The PDK used here is IHP SG13G2 with a modified .lib file: the timing, capacitance and power values were changed, while the .lef, .gds and wire RC files are unchanged. All results below are for the modified .lib, and differ from what the original PDK gives.

## config.mk

```make
export PLATFORM = ihp-sg13g2
export DESIGN_NAME = tia_horizontal_timing
export DESIGN_NICKNAME = d
export VERILOG_FILES = /design/src/rtl/tia_horizontal_pkg.sv /design/src/rtl/tia_horizontal_timing_lfsr6_step.sv /design/src/rtl/tia_horizontal_timing.sv
export SDC_FILE = /design/constraint.sdc
export NUM_CORES = 1
export LEC_CHECK = 0
export ABC_CLOCK_PERIOD_IN_PS = 1400
export BUFFER_PORTS_ARGS = -buffer_cell sg13g2_buf_2
export CAP_MARGIN = 10
export CORE_MARGIN = 20
export CORE_UTILIZATION = 25
export DETAILED_ROUTE_END_ITERATION = 8
export GPL_ROUTABILITY_DRIVEN = 0
export LIB_FILES = /design/modified/sg13g2_stdcell_typ_1p20V_25C.lib
export SETUP_SLACK_MARGIN = 0.05
export SLEW_MARGIN = 10
export SYNTH_ARGS = -nofsm -noshare
export SYNTH_HDL_FRONTEND = slang
export SYNTH_HIERARCHICAL = 1
export SYNTH_SLANG_ARGS = --single-unit
```

## constraint.sdc

```tcl
create_clock -name clk -period 1.4 [get_ports clk]
set_clock_uncertainty 0.2 [all_clocks]
set_input_delay 0 -clock clk [delete_from_list [all_inputs] [get_ports clk]]
set_output_delay 0 -clock clk [all_outputs]
set_load 0.02 [all_outputs]
```

## src/rtl/tia_horizontal_pkg.sv

```systemverilog
// ---------------------------------------------------------------------------
// tia_horizontal_pkg
// Shared constants and helpers for the TIA horizontal timing section.
//   - Decode codes of the 6-bit LFSR horizontal counter.
//   - lfsr_shift: raw shift/feedback step, before the END/ERR wrap.
//   - LINE_TICKS: number of counter states visited in one line. It is
//     derived from the step function, so it always agrees with the counter.
// ---------------------------------------------------------------------------
package tia_horizontal_pkg;

  localparam logic [5:0] CNT_START = 6'b000000;  // line start, HBLANK on
  localparam logic [5:0] END       = 6'b010100;  // never held: wraps to start
  localparam logic [5:0] ERR       = 6'b111111;  // lock-up state, forced to start
  localparam logic [5:0] CNT_SHS   = 6'b011111;  // HSYNC on
  localparam logic [5:0] CNT_RHS   = 6'b110111;  // HSYNC off, burst on
  localparam logic [5:0] CNT_RCB   = 6'b111001;  // burst off
  localparam logic [5:0] CNT_RHB   = 6'b011101;  // HBLANK off (normal)
  localparam logic [5:0] CNT_LRHB  = 6'b110101;  // HBLANK off (late, after HMOVE)

  function automatic logic [5:0] lfsr_shift(input logic [5:0] count);
    return {count[4:0], ~(count[5] ^ count[4])};
  endfunction

  // Walk the counter from CNT_START until the step would produce END.
  function automatic int count_line_ticks();
    logic [5:0] c;
    int         n;
    logic       done;
    c    = CNT_START;
    n    = 0;
    done = 1'b0;
    for (int i = 0; i < 64; i++) begin
      if (!done) begin
        n    = n + 1;
        c    = lfsr_shift(c);
        done = (c == END);
      end
    end
    return n;
  endfunction

  localparam int LINE_TICKS = count_line_ticks();

endpackage

```

## src/rtl/tia_horizontal_timing_lfsr6_step.sv

```systemverilog
// ---------------------------------------------------------------------------
// tia_lfsr6_step
// Combinational next-count for the 6-bit horizontal LFSR, including the
// end-of-line wrap: a step that would produce END, or a counter stuck in ERR,
// yields CNT_START instead.
// Ports:
//   count       in  6  current counter value
//   next_count  out 6  counter value after one tick
// ---------------------------------------------------------------------------
module tia_lfsr6_step
  import tia_horizontal_pkg::*;
(
  input  logic [5:0] count,
  output logic [5:0] next_count
);

  logic [5:0] shifted;

  always_comb begin
    shifted    = lfsr_shift(count);
    next_count = shifted;
    if ((count == ERR) || (shifted == END)) begin
      next_count = CNT_START;
    end
  end

endmodule

```

## src/rtl/tia_horizontal_timing.sv

```systemverilog
// ---------------------------------------------------------------------------
// tia_horizontal_timing
// Horizontal line sequencer: owns the 6-bit LFSR horizontal count, decodes it
// into line timing flags and services the RSYNC / WSYNC / HMOVE strobes.
// All outputs are registered; flags change on the same clock that hcount
// takes the code that decodes them.
// Ports:
//   clk         in   1  system clock
//   reset       in   1  synchronous, active-high reset
//   tick        in   1  count enable, one cycle per horizontal phase
//   rsync       in   1  strobe: restart line on the next tick
//   wsync       in   1  strobe: hold CPU (rdy=0) until next line start
//   hmove       in   1  strobe: request late HBLANK release
//   hcount      out  6  current LFSR count
//   line_start  out  1  one-clock pulse when hcount enters 000000
//   hsync       out  1  horizontal sync
//   cburst      out  1  colour burst window
//   hblank      out  1  horizontal blank
//   rdy         out  1  CPU ready (0 = halted by WSYNC)
// Configuration:
//   TIA_HMOVE_LATE_HBLANK_EN  when defined, hmove delays the HBLANK release
//                             to CNT_LRHB for the current or next line.
//                             When undefined, hmove is ignored.
// ---------------------------------------------------------------------------
module tia_horizontal_timing
  import tia_horizontal_pkg::*;
(
  input  logic       clk,
  input  logic       reset,
  input  logic       tick,
  input  logic       rsync,
  input  logic       wsync,
  input  logic       hmove,
  output logic [5:0] hcount,
  output logic       line_start,
  output logic       hsync,
  output logic       cburst,
  output logic       hblank,
  output logic       rdy
);

  logic [5:0] step_count;
  logic [5:0] next_count;
  logic       rsync_pend;
  logic       restart;
  logic       enter_start;
  logic       late_active;

  tia_lfsr6_step u_step (
    .count      (hcount),
    .next_count (step_count)
  );

  // A strobe arriving on a tick cycle restarts on that same tick; a restart
  // that coincides with the natural wrap still enters 000000 only once.
  assign restart     = rsync | rsync_pend;
  assign next_count  = restart ? CNT_START : step_count;
  assign enter_start = tick && (next_count == CNT_START);

  always_ff @(posedge clk) begin
    if (reset) begin
      rsync_pend <= 1'b0;
    end else if (tick) begin
      rsync_pend <= 1'b0;
    end else if (rsync) begin
      rsync_pend <= 1'b1;
    end
  end

`ifdef TIA_HMOVE_LATE_HBLANK_EN
  logic late_cur;
  logic late_next;
  logic release_now;

  assign late_active = late_cur;
  // The normal release decision is taken on the tick entering CNT_RHB; an
  // hmove from that cycle on belongs to the next line.
  assign release_now = tick && (next_count == CNT_RHB);

  always_ff @(posedge clk) begin
    if (reset) begin
      late_cur  <= 1'b0;
      late_next <= 1'b0;
    end else if (enter_start) begin
      late_cur  <= late_next | hmove;
      late_next <= 1'b0;
    end else if (hmove) begin
      if (hblank && !release_now) begin
        late_cur <= 1'b1;
      end else begin
        late_next <= 1'b1;
      end
    end
  end
`else
  logic unused_hmove;

  assign late_active  = 1'b0;
  assign unused_hmove = hmove;
`endif

  always_ff @(posedge clk) begin
    if (reset) begin
      hcount     <= CNT_START;
      line_start <= 1'b0;
      hsync      <= 1'b0;
      cburst     <= 1'b0;
      hblank     <= 1'b1;
      rdy        <= 1'b1;
    end else begin
      line_start <= enter_start;

      // A new WSYNC wins over the release, so a strobe during the line-start
      // cycle holds the CPU for the whole following line.
      if (wsync) begin
        rdy <= 1'b0;
      end else if (enter_start) begin
        rdy <= 1'b1;
      end

      if (tick) begin
        hcount <= next_count;
        case (next_count)
          CNT_START: hblank <= 1'b1;
          CNT_SHS:   hsync  <= 1'b1;
          CNT_RHS: begin
            hsync  <= 1'b0;
            cburst <= 1'b1;
          end
          CNT_RCB:   cburst <= 1'b0;
          CNT_RHB: begin
            if (!late_active) begin
              hblank <= 1'b0;
            end
          end
          CNT_LRHB:  hblank <= 1'b0;
          default: ;
        endcase
      end
    end
  end

endmodule

```

## ihp-sg13g2_excerpts/config.mk

```make
# Excerpt of ihp-sg13g2/config.mk
# The design's config.mk overrides what is set with ?=.
export DONT_USE_CELLS += \
sg13g2_lgcp_1 \
sg13g2_sighold \
sg13g2_slgcp_1 \
sg13g2_dfrbp_2
export IO_PLACER_V ?= Metal2
export IO_PLACER_H ?= Metal3
export CORE_MARGIN ?= 17.5
export PLACE_DENSITY ?= 0.65
export MIN_ROUTING_LAYER    ?= Metal2
export MAX_ROUTING_LAYER    ?= Metal5
```

## ihp-sg13g2_excerpts/tech.lef

```lef
# Excerpt of ihp-sg13g2/lef/sg13g2_tech.lef
LAYER Metal1
  TYPE ROUTING ;
  DIRECTION HORIZONTAL ;
  PITCH 0.42 ;
  WIDTH 0.16 ;
END Metal1
LAYER Metal2
  TYPE ROUTING ;
  DIRECTION VERTICAL ;
  PITCH 0.48 ;
  WIDTH 0.20 ;
END Metal2
LAYER Metal3
  TYPE ROUTING ;
  DIRECTION HORIZONTAL ;
  PITCH 0.42 ;
  WIDTH 0.20 ;
END Metal3
LAYER Metal4
  TYPE ROUTING ;
  DIRECTION VERTICAL ;
  PITCH 0.48 ;
  WIDTH 0.20 ;
END Metal4
LAYER Metal5
  TYPE ROUTING ;
  DIRECTION HORIZONTAL ;
  PITCH 0.42 ;
  WIDTH 0.20 ;
END Metal5
# Excerpt of ihp-sg13g2/lef/sg13g2_stdcell.lef
SITE CoreSite
  CLASS CORE ;
  SIZE 0.48 BY 3.78 ;
END CoreSite
```

## ihp-sg13g2_excerpts/setRC.tcl

```tcl
# Excerpt of ihp-sg13g2/setRC.tcl
# Resistance in kohm and capacitance in pF, per um of wire. Final timing uses extracted values instead.
set_layer_rc -layer Metal2 -resistance 2.53519E-03 -capacitance 1.69121E-04
set_layer_rc -layer Metal3 -resistance 1.54329E-03 -capacitance 1.82832E-04
set_layer_rc -layer Metal4 -resistance 6.31424E-04 -capacitance 1.66454E-04
set_layer_rc -layer Metal5 -resistance 6.84051E-04 -capacitance 8.57431E-05
set_wire_rc -signal -resistance 2.07259E-03 -capacitance 1.73072E-04
set_wire_rc -clock -resistance 2.48603E-03 -capacitance 1.44812E-04
```

## ihp-sg13g2_excerpts/modified/cells.lib

```liberty
/* modified .lib (not the original values) */
/* Excerpt of the modified library that the flow read. Cells: for some kinds of gate, the type with
   the most total area after synthesis of the first run. It also covers part of the worst setup path
   after synthesis of the first run. Some of that path's arcs have their delay table, with only the
   index points near the path's slews and loads. Further tables are examples, with their first few
   index points only. Other cells, attributes and tables are omitted. */
/* /design/modified/sg13g2_stdcell_typ_1p20V_25C.lib (modified) */
library (sg13g2_stdcell_typ_1p20V_25C) {
  delay_model : table_lookup;
  capacitive_load_unit (1,pf);
  leakage_power_unit : "1pW";
  time_unit : "1ns";
  voltage_unit : "1V";
  nom_voltage : 1.2;
  power_lut_template (POWER_7x7ds1) {
    variable_1 : input_transition_time;
    variable_2 : total_output_net_capacitance;
  }
  lu_table_template (TIMING_DELAY_7x7ds1) {
    variable_1 : input_net_transition;
    variable_2 : total_output_net_capacitance;
  }
  power_lut_template (passive_POWER_7x1ds1) {
    variable_1 : input_transition_time;
  }
  cell (sg13g2_a21oi_1) {
    area : 9.072;
    cell_leakage_power : 72.1205;
    pin (Y) {
      direction : "output";
      function : "!((A1*A2)+B1)";
      timing () {
        related_pin : "A1";
        timing_sense : negative_unate;
        timing_type : combinational;
        cell_rise (TIMING_DELAY_7x7ds1) {
          index_1 ("0.0186, 0.0966, 0.174");
          index_2 ("0.001, 0.0234");
          values ( \
            "0.0422192, 0.160833", \
            "0.065383, 0.190046", \
            "0.0780629, 0.214607" \
          );
        }
      }
      internal_power () {
        related_pin : "B1";
        rise_power (POWER_7x7ds1) {
          index_1 ("0.0186, 0.0966, 0.174");
          index_2 ("0.001, 0.0234, 0.039");
          values ( \
            "0.00246935, 0.00296204, 0.00291659", \
            "0.0024039, 0.00268801, 0.0027409", \
            "0.00257347, 0.00260372, 0.00266924" \
          );
        }
      }
    }
    pin (A1) {
      direction : "input";
      capacitance : 0.00274267;
    }
    pin (A2) {
      direction : "input";
      capacitance : 0.00277504;
    }
    pin (B1) {
      direction : "input";
      capacitance : 0.00261924;
    }
  }
  cell (sg13g2_and2_1) {
    area : 9.072;
    cell_leakage_power : 103.208;
    pin (X) {
      direction : "output";
      function : "(A*B)";
      timing () {
        related_pin : "A";
        timing_sense : positive_unate;
        timing_type : combinational;
        cell_rise (TIMING_DELAY_7x7ds1) {
          index_1 ("0.0186, 0.0966");
          index_2 ("0.001, 0.0234");
          values ( \
            "0.0656345, 0.133731", \
            "0.0975023, 0.166563" \
          );
        }
      }
    }
    pin (A) {
      direction : "input";
      capacitance : 0.0019832;
    }
    pin (B) {
      direction : "input";
      capacitance : 0.00197817;
    }
  }
  cell (sg13g2_buf_2) {
    area : 9.072;
    cell_leakage_power : 141.605;
    pin (X) {
      direction : "output";
      function : "A";
      timing () {
        related_pin : "A";
        timing_sense : positive_unate;
        timing_type : combinational;
        cell_rise (TIMING_DELAY_7x7ds1) {
          index_1 ("0.0186, 0.0966, 0.174");
          index_2 ("0.001, 0.0468");
          values ( \
            "0.0448546, 0.100962", \
            "0.0748067, 0.131778", \
            "0.0941864, 0.152343" \
          );
        }
      }
    }
    pin (A) {
      direction : "input";
      capacitance : 0.0021216;
    }
  }
  cell (sg13g2_dfrbpq_1) {
    area : 48.9888;
    cell_leakage_power : 627.935;
    pin (Q) {
      direction : "output";
      function : "IQ";
      timing () {
        related_pin : "CLK";
        timing_sense : non_unate;
        timing_type : rising_edge;
        cell_rise (TIMING_DELAY_7x7ds1) {
          index_1 ("0.0186, 0.0966, 0.174");
          index_2 ("0.001, 0.0234, 0.039");
          values ( \
            "0.187574, 0.265867, 0.317846", \
            "0.23266, 0.311642, 0.363761", \
            "0.263462, 0.3423, 0.394405" \
          );
        }
      }
    }
    pin (CLK) {
      direction : "input";
      capacitance : 0.00321283;
      internal_power () {
        rise_power (passive_POWER_7x1ds1) {
          index_1 ("0.0186, 0.0966");
          values ( \
            "0.00972118, 0.00938124" \
          );
        }
      }
    }
    pin (D) {
      direction : "input";
      capacitance : 0.00164676;
    }
    pin (RESET_B) {
      direction : "input";
      capacitance : 0.00590053;
    }
    ff (IQ,IQN) {
      clear : "RESET_B'";
      clocked_on : "CLK";
      next_state : "D";
    }
  }
  cell (sg13g2_inv_1) {
    area : 5.4432;
    cell_leakage_power : 79.384;
    pin (Y) {
      direction : "output";
      function : "!(A)";
      timing () {
        related_pin : "A";
        timing_sense : negative_unate;
        timing_type : combinational;
        cell_rise (TIMING_DELAY_7x7ds1) {
          index_1 ("0.0186, 0.0966, 0.174");
          index_2 ("0.001, 0.0234");
          values ( \
            "0.0183026, 0.0755582", \
            "0.0354517, 0.113367", \
            "0.0440188, 0.143317" \
          );
        }
      }
    }
    pin (A) {
      direction : "input";
      capacitance : 0.00226529;
    }
  }
  cell (sg13g2_nand3_1) {
    area : 9.072;
    cell_leakage_power : 115.084;
    pin (Y) {
      direction : "output";
      function : "!(A*B*C)";
      internal_power () {
        related_pin : "C";
        rise_power (POWER_7x7ds1) {
          index_1 ("0.0186, 0.0966");
          index_2 ("0.001, 0.0234");
          values ( \
            "0.00204897, 0.00205935", \
            "0.001864, 0.0019664" \
          );
        }
      }
    }
    pin (A) {
      direction : "input";
      capacitance : 0.00230382;
    }
    pin (B) {
      direction : "input";
      capacitance : 0.00240759;
    }
    pin (C) {
      direction : "input";
      capacitance : 0.00238334;
    }
  }
  cell (sg13g2_nand4_1) {
    area : 10.8864;
    pin (Y) {
      direction : "output";
      function : "!(A*B*C*D)";
      timing () {
        related_pin : "B";
        timing_sense : negative_unate;
        timing_type : combinational;
        cell_fall (TIMING_DELAY_7x7ds1) {
          index_1 ("0.0966, 0.174");
          index_2 ("0.001, 0.0234");
          values ( \
            "0.0873941, 0.253103", \
            "0.103982, 0.280436" \
          );
        }
      }
    }
    pin (A) {
      direction : "input";
      capacitance : 0.00229682;
    }
    pin (B) {
      direction : "input";
      capacitance : 0.00240827;
    }
    pin (C) {
      direction : "input";
      capacitance : 0.00242326;
    }
    pin (D) {
      direction : "input";
      capacitance : 0.00239947;
    }
  }
  cell (sg13g2_nor2_1) {
    area : 7.2576;
    cell_leakage_power : 51.4126;
    pin (Y) {
      direction : "output";
      function : "!(A+B)";
    }
    pin (A) {
      direction : "input";
      capacitance : 0.00282783;
    }
    pin (B) {
      direction : "input";
      capacitance : 0.00271473;
    }
  }
  cell (sg13g2_nor3_1) {
    area : 9.072;
    pin (Y) {
      direction : "output";
      function : "!(A+B+C)";
      timing () {
        related_pin : "A";
        timing_sense : negative_unate;
        timing_type : combinational;
        cell_rise (TIMING_DELAY_7x7ds1) {
          index_1 ("0.0186, 0.0966, 0.174");
          index_2 ("0.001, 0.0234");
          values ( \
            "0.112079, 0.402379", \
            "0.149416, 0.442357", \
            "0.172092, 0.474037" \
          );
        }
      }
    }
    pin (A) {
      direction : "input";
      capacitance : 0.00280021;
    }
    pin (B) {
      direction : "input";
      capacitance : 0.0028107;
    }
    pin (C) {
      direction : "input";
      capacitance : 0.00269585;
    }
  }
  cell (sg13g2_o21ai_1) {
    area : 9.072;
    cell_leakage_power : 110.177;
    pin (Y) {
      direction : "output";
      function : "!((A1+A2)*B1)";
      timing () {
        related_pin : "A2";
        timing_sense : negative_unate;
        timing_type : combinational;
        cell_fall (TIMING_DELAY_7x7ds1) {
          index_1 ("0.0186, 0.0966, 0.174");
          index_2 ("0.001, 0.0234");
          values ( \
            "0.0471869, 0.160408", \
            "0.0750787, 0.202489", \
            "0.0903256, 0.237182" \
          );
        }
      }
    }
    pin (A1) {
      direction : "input";
      capacitance : 0.00333783;
    }
    pin (A2) {
      direction : "input";
      capacitance : 0.00330719;
    }
    pin (B1) {
      direction : "input";
      capacitance : 0.00317753;
    }
  }
  cell (sg13g2_or2_1) {
    area : 9.072;
    cell_leakage_power : 122.938;
    pin (X) {
      direction : "output";
      function : "(A+B)";
      timing () {
        related_pin : "A";
        timing_sense : positive_unate;
        timing_type : combinational;
        cell_rise (TIMING_DELAY_7x7ds1) {
          index_1 ("0.174, 0.3294, 0.6408");
          index_2 ("0.001, 0.0234");
          values ( \
            "0.118672, 0.186713", \
            "0.15371, 0.223666", \
            "0.200724, 0.278378" \
          );
        }
      }
    }
    pin (A) {
      direction : "input";
      capacitance : 0.00274031;
    }
    pin (B) {
      direction : "input";
      capacitance : 0.0025498;
    }
  }
  cell (sg13g2_tiehi) {
    area : 7.2576;
    cell_leakage_power : 39.4849;
    pin (L_HI) {
      direction : "output";
      function : "1";
    }
  }
  cell (sg13g2_xor2_1) {
    area : 14.5152;
    cell_leakage_power : 210.691;
    pin (X) {
      direction : "output";
      function : "(A^B)";
      timing () {
        related_pin : "A";
        timing_sense : non_unate;
        timing_type : combinational;
        cell_rise (TIMING_DELAY_7x7ds1) {
          index_1 ("0.0186, 0.0966");
          index_2 ("0.001, 0.0234");
          values ( \
            "0.0616625, 0.2002", \
            "0.0917066, 0.234955" \
          );
        }
      }
    }
    pin (A) {
      direction : "input";
      capacitance : 0.0064347;
    }
    pin (B) {
      direction : "input";
      capacitance : 0.00575188;
    }
  }
}
```

# results with the modified .lib
## Use of the excerpt's cells after synthesis of the first run

Cells by type:

| library cell | count | total area (um2) |
|---|---|---|
| dfrbpq_1 | 12 | 587.9 |
| a21oi_1 | 8 | 72.6 |
| nand3_1 | 7 | 63.5 |
| and2_1 | 5 | 45.4 |
| o21ai_1 | 5 | 45.4 |
| inv_1 | 8 | 43.5 |
| nand4_1 | 4 | 43.5 |
| nor2_1 | 5 | 36.3 |
| nor3_1 | 3 | 27.2 |
| or2_1 | 2 | 18.1 |
| xor2_1 | 1 | 14.5 |
| buf_2 | 1 | 9.1 |
| tiehi | 1 | 7.3 |
| other types (8) | 17 | 181.3 |
| total | 79 | 1195.5 |

## Cell delays on the worst setup path before layout of the first run

No wires, ideal clock.

- Path kind: reg-to-reg
- Clock arrival at the launching flip-flop: 0.0000 ns

Arc by arc:

| library cell | arc | edge in and out | slew at the input (ns) | fanout | output load (pF) | cell delay (ns) |
|---|---|---|---|---|---|---|
| dfrbpq_1 | CLK->Q | rise->rise | 0.0000 | 8 | 0.0374 | 0.3015 |
| or2_1 | A->X | rise->rise | 0.1908 | 1 | 0.0035 | 0.1301 |
| o21ai_1 | A2->Y | rise->fall | 0.0320 | 2 | 0.0055 | 0.0754 |
| a21oi_1 | A1->Y | fall->rise | 0.0861 | 4 | 0.0097 | 0.1105 |
| nand4_1 | B->Y | rise->fall | 0.0974 | 2 | 0.0077 | 0.1374 |
| nor4_2 | D->Y | fall->rise | 0.1149 | 2 | 0.0054 | 0.1723 |
| nor2_1 | B->Y | rise->fall | 0.1717 | 1 | 0.0028 | 0.0910 |
| nor3_1 | A->Y | fall->rise | 0.0638 | 1 | 0.0016 | 0.1420 |

- Arrival time: 1.1600 ns
- Required time: 1.0306 ns
- Setup slack: -0.1293 ns

# results with the modified .lib
==> impl_metrics.tcl, run 1 <==
set metrics [dict create \
    core_mm2 0.004411 \
    synthFlopType "dfrbpq_1" \
    wl_metal2_mm 1.838 \
    cp.required_ns 1.18 \
    path_class "flip-flop to flip-flop" \
    timing.final.ws_setup_ns -0.06837 \
    cts_buffers 3 \
    htree_levels 1 \
    ff2ff_path_depth 8 \
    yosysTopAreaCell "dfrbpq_1" \
    root_buffer "buf_2" \
    ant_nets 0 \
    synth_seq_cells 12 \
    pwr-share-comb_pct 9.2 \
    die_w_um 109.2 \
    overflow 0 \
    clkPwrFrac_pct 20.7 \
    max_freq_mhz 681.0 \
    grt_pass1_wl_mm 4.399 \
    p_per_area_mw_per_mm2 311.9 \
    fill_cells 282 \
    peakVddDrop_uv 2203 \
    drv_slew 0 \
    synthDistinctLibCells 21 \
    p_leak_nw 120.1 \
    synth_area_leaders "dfrbpq_1 (49%), a21oi_1 (6.1%), nand3_1 (5.3%)" \
    setup_viol 4 \
    swShare_pct 19.31 \
    crit_fanout 4 \
    hold_path.class "primary input to flip-flop" \
    synth.top_cell.area_share_pct 49.17 \
    seqPwrFrac_pct 70.2 \
    post_drt_wl_per_cell_um 19.23 \
    drtIter0Drc 45 \
    drv_fanout 0 \
    arrival_ns 1.24 \
    stdcell_count 150 \
    drive_gt1_share_pct 24.67 \
    n_antenna_cell 0 \
    io_pins 17 \
    whs_ns 0.08335 \
    syn_area_mm2 0.001196 \
    tightest_slew_ns 0.1811 \
    start_util_pct 27.11 \
    drc 0 \
    layout_commonest_cell "buf_1" \
    dpl_cell_area_mm2 0.001606 \
    cts_tree "done" \
    hold_depth 3 \
    cts.clk_slew.worst_paths_ns 0.07 \
    drt-pass1-iter-count 4 \
    tap_cells 0 \
    finalCriticalPeriod_ns 1.468 \
    max_stage_delay_ns 0.25 \
    netlist_instances 79 \
    ys_seq_area_share_pct 49.17 \
    num_rows 17 \
    crit_path_cell_trace "or2_1, o21ai_1, buf_2, a21oi_2, nand4_1, nor4_2, nor2_1, nor3_1" \
    endpoint_kind "flip-flop" \
    path_depth 8 \
    cts_sinks 12 \
    crit_slowest_cell "dfrbpq_2" \
    grt_max_degree 9 \
    clockBufferDepth 2 \
    metal3_length_um 950 \
    ys_warn_count 4 \
    p_sw_mw 0.1128 \
    routed_wl_mm 2.885 \
    clock_latency_ns 0.14 \
    portBuffers 15 \
    avgSynthCellArea_um2 15.14 \
    layout_common_cells "buf_1 (33), buf_2 (22), tiehi (12)" \
    finalNetCount 157 \
    die_h_um 109.2 \
    status "finished with violations" \
    vias 778 \
    grtUsageTotal_pct 3.294 \
    placedCellCount 130 \
    rsz0062_at_grt "true" \
    path_delay_family "simple AND/OR/NAND/NOR gates" \
    worst_slew_margin_rel_pct 92.78 \
    vias_per_cell 5.187 \
    cp-start-kind "flip-flop" \
    hpwlAfterDp_mm 2.073 \
    die_area_mm2 0.01191 \
    violations "setup timing" \
    hold_violations 0 \
    fin_area_mm2 0.001872 \
    p_int_mw 0.4711 \
    cap_violations 0 \
    power_mw 0.5840 \
    area_growth_pct 56.60 \
    min_period_over_period_pct 104.9 \
    dr_wl_metal4_um 96 \
    worst-path-buf-inv 1 \
    antenna_found_initial 0 \
    grt_pass1_vias 761 \
]
## Yosys cell counts (2+ instances only)
library cell  count
inv_1             8
a21oi_1           8
nand4_1           4
nand2_1           5
nor4_1            2
and2_1            5
a22oi_1           4
nand3_1           7
nor2_1            5
dfrbpq_1         12
o21ai_1           5
and3_1            2
or2_1             2
nor3_1            3
## flip-flops by register name, indices dropped and copies added (netlist names)
signal and count:
rsync_pend 1, hblank 1, line_start 1, hsync 1
cburst 1, rdy 1, hcount 6
## path summary, 6_finish.rpt
kind | start | endpoint | slack [ns]
worst max-delay path | hcount[2] | cburst | -0.07
worst min-delay path | wsync | rdy | 0.08
worst max register to register | hcount[2] | cburst | -0.07
worst min register to register | hsync | hsync | 0.17
## through the flow
step	setup WS [ns]	TNS [ns]	util [%]
after CTS	-0.06957	-0.2276	41.55
final	-0.06837	-0.1458	42.45
after floorplan	-0.05490	-0.05490	-
after global routing	-0.1659	-0.6695	42.45
after global placement	-0.01973	-0.03648	36.40
after detailed placement	-0.06857	-0.1556	36.40
## what timing repair did
| item | CTS | global route |
|---|---|---|
| pin swaps | 8 | 15 |
| hold endpoints to repair | 12 | 0 |
| hold buffers | 5 | 0 |
| resized for setup | 6 | 4 |
| setup buffers | 8 | 3 |
| endpoints found under the setup margin | 5 | 5 |
## power groups by stage
stage          clock network (mW)  registers (mW)  logic [mW]
6_report                    0.121           0.410      0.0535
5_1_grt                     0.136           0.409      0.0593
4_1_cts                     0.123           0.409      0.0500
3_5_place_dp                    0           0.417      0.0410
3_3_place_gp                    0           0.417      0.0405
2_1_floorplan                   0           0.421      0.0205
## layout make-up
type | instances | area, µm² | share of cell area (%)
clock buffers | 4 | 34.47 | 1.841
inverters | 8 | 43.55 | 2.326
multi-input cells | 56 | 577.0 | 30.81
flip-flops and latches | 12 | 596.9 | 31.88
tie cells | 12 | 87.09 | 4.651
repair buffers | 58 | 533.4 | 28.49
## cells by family after synthesis
logic type / Yosys count / share of synthesized area, %
AND/OR/NAND/NOR: 37 / 29.29
AO/OA/AOI/OAI: 18 / 14.71
flip-flops: 12 / 49.17
buffers and inverters: 10 / 5.008
XOR/XNOR: 1 / 1.214
other: 1 / 0.6071
## metal layers
layer | GRT usage, % | vias up | share of wire (%)
Metal3 | 3.837 | 22 | 33
Metal5 | 0 | - | 0
Metal4 | 0.1600 | 0 | 3.3
Metal2 | 10.04 | 335 | 64
Metal1 | - | 421 | -
## tightest hold or removal path, stage by stage
cell and delay, ns:
dlygate4sd3_1 0.28, buf_2 0.05, a22oi_1 0.05
(Power assumes the default switching activity.)
==> inputs of run 2 (changes only) <==
--- a/config.mk
+++ b/config.mk
@@ -8,13 +8,12 @@
 export ABC_CLOCK_PERIOD_IN_PS = 1400
 export BUFFER_PORTS_ARGS = -buffer_cell sg13g2_buf_2
 export CAP_MARGIN = 10
-export CORE_MARGIN = 20
-export CORE_UTILIZATION = 25
+export CORE_AREA = 20 20 83 86
 export DETAILED_ROUTE_END_ITERATION = 8
-export GPL_ROUTABILITY_DRIVEN = 0
+export DIE_AREA = 0 0 103 106
 export LIB_FILES = /design/modified/sg13g2_stdcell_typ_1p20V_25C.lib
 export SETUP_SLACK_MARGIN = 0.05
-export SLEW_MARGIN = 10
+export SLEW_MARGIN = 15
 export SYNTH_ARGS = -nofsm -noshare
 export SYNTH_HDL_FRONTEND = slang
 export SYNTH_HIERARCHICAL = 1
# results with the modified .lib
==> run 2 against run 1 <==
Compared with the run above:
- the flow still finishes with violations (setup timing)
- first-iteration DRC count rose to 2.6 times the previous value
- clock power down 3%
- maximum frequency down 3.4%
- register-to-register slack worse by 0.05 ns
- sequential power about the same
- count of clock-buffer cells in the layout unchanged
- critical path depth up 3
- combinational power down 7.9%
- sequential cell count unchanged
- core utilization up 5.5 points
- critical path type unchanged
- largest cell class unchanged
==> impl_metrics.tcl, run 2 (synthesis results as in run 1) <==
set metrics [dict create \
    num_rows 16 \
    setup_viol 5 \
    p_leak_nw 94.96 \
    worst-path-buf-inv 5 \
    largest_register_ffs 6 \
    layout_common_cells "buf_1 (29), buf_2 (25), tiehi (12)" \
    die_area_mm2 0.01092 \
    reg2reg_slack_ns -0.12 \
    hold_path.class "primary input to flip-flop" \
    area_growth_pct 51.44 \
    ff2ff_path_depth 11 \
    timing.critical_path.mode_cell "buf_1" \
    power_mw 0.5765 \
    grt_max_degree 9 \
    hold_violations 0 \
    p_per_area_mw_per_mm2 318.4 \
    setup.worst_path.start "hcount[2]" \
    start_util_pct 31.68 \
    cts_tree "done" \
    die_h_um 106 \
    gp_congestion 0.4733 \
    pwr-share-comb_pct 8.5 \
    layout_commonest_cell "buf_1" \
    grt_pass1_wl_mm 4.183 \
    p_sw_mw 0.1081 \
    seqPwrFrac_pct 71.1 \
    overflow 0 \
    max_freq_mhz 657.6 \
    drt-pass1-iter-count 4 \
    worst_slew_margin_rel_pct 93.00 \
    p_int_mw 0.4683 \
    cp-start-kind "flip-flop" \
    min_period_over_period_pct 108.6 \
    grt_pass1_vias 698 \
    io_pins 17 \
    vias 788 \
    finalCriticalPeriod_ns 1.521 \
    drtIter0Drc 118 \
    cts_buffers 3 \
    cap_violations 0 \
    post_drt_wl_per_cell_um 19.07 \
    status "finished with violations" \
    vias_per_cell 5.397 \
    max_stage_delay_ns 0.25 \
    clockBufferDepth 2 \
    worstHoldEndpoint "rdy" \
    violations "setup timing" \
    clock_latency_ns 0.13 \
    die_w_um 103 \
    cp.required_ns 1.20 \
    drc 0 \
    routed_wl_mm 2.784 \
    antenna_found_initial 0 \
    hpwlAfterDp_mm 2.104 \
    crit_fanout 4 \
    htree_levels 1 \
    path_class "flip-flop to flip-flop" \
    drv_slew 0 \
    timing.rr.end "hsync" \
    clkPwrFrac_pct 20.3 \
    swShare_pct 18.76 \
    pre_cts_ws_ns -0.08627 \
    cts.clk_slew.worst_paths_ns 0.06 \
    timing.final.ws_setup_ns -0.1206 \
    crit_path_cell_trace "or2_1, o21ai_1, a21oi_1, nand4_1, nor4_2, buf_2, buf_1, buf_1, buf_1, buf_1, a221oi_1" \
    drv_fanout 0 \
    n_antenna_cell 0 \
    root_buffer "buf_2" \
    fin_util_pct 47.98 \
    tap_cells 0 \
    crit_slowest_cell "dfrbpq_2" \
    min-delay-start "wsync" \
    portBuffers 15 \
    cts_sinks 12 \
    finalNetCount 153 \
    top_register "hcount" \
    endpoint_kind "flip-flop" \
    grtUsageTotal_pct 3.506 \
    peakVddDrop_uv 2395 \
    core_mm2 0.003774 \
    drive_gt1_share_pct 26.03 \
    tightest_slew_ns 0.1755 \
    path_delay_family "simple AND/OR/NAND/NOR gates" \
    arrival_ns 1.32 \
    timing.rr.start "hcount[2]" \
    rsz0062_at_grt "true" \
    hold_depth 3 \
    ant_nets 0 \
]
run 2: metal layers:
| layer | wire length (µm) | GRT usage (%) | vias up | part of all wire (%) |
|---|---|---|---|---|
| Metal1 | - | - | 411 | - |
| Metal4 | 147 | 0 | 0 | 5.3 |
| Metal5 | 0 | 0 | - | 0 |
| Metal3 | 880 | 3.818 | 36 | 32 |
| Metal2 | 1756 | 11.40 | 341 | 63 |
run 2: through the flow:
stage | instance area [µm²] | TNS (ns) | hold slack [ns] | std cells
global route | 1811 | -0.9931 | 0.08211 | 146
CTS | 1767 | -0.2860 | 0.08068 | 143
global placement | 1589 | -0.03719 | -0.04980 | 127
detailed placement | 1589 | -0.1149 | -0.04570 | 127
finish | 1811 | -0.3800 | 0.08667 | 146
floorplan | 1290 | -0.05490 | -0.1142 | 90
run 2: worst max path at each step:
stage / cells past startpoint / slack (ns) / to
after floorplan: 7 / -0.05 / cburst
after global placement: 8 / -0.04 / cburst
after detailed placement: 8 / -0.09 / cburst
after CTS: 8 / -0.1 / cburst
after global routing: 11 / -0.24 / hsync
final: 11 / -0.12 / hsync
run 2: area by class of cell:
class / instances / area (µm²)
fill: 229 / 1963
multi-input combinational: 56 / 580.6
clock buffer: 4 / 34.47
inverter: 8 / 43.55
sequential: 12 / 596.9
timing repair buffer: 54 / 468.1
tie: 12 / 87.09
run 2: worst min-delay path: stages:
cell,delay (ns)
dlygate4sd3_1,0.27
buf_2,0.05
a22oi_1,0.06
run 2: power groups by stage:
stage	clock (mW)	combinational, mW	sequential (mW)
after floorplan	0	0.0205	0.421
final	0.117	0.0493	0.410
after CTS	0.123	0.0480	0.410
after global routing	0.133	0.0544	0.410
after detailed placement	0	0.0410	0.417
after global placement	0	0.0406	0.417
run 2: timing repair:
action | CTS | global route
pin swaps | 5 | 10
hold buffers | 4 | 0
endpoints found under the setup margin | 5 | 5
resized for setup | 3 | 5
endpoints found under the hold margin | 12 | 0
setup buffers | 8 | 3
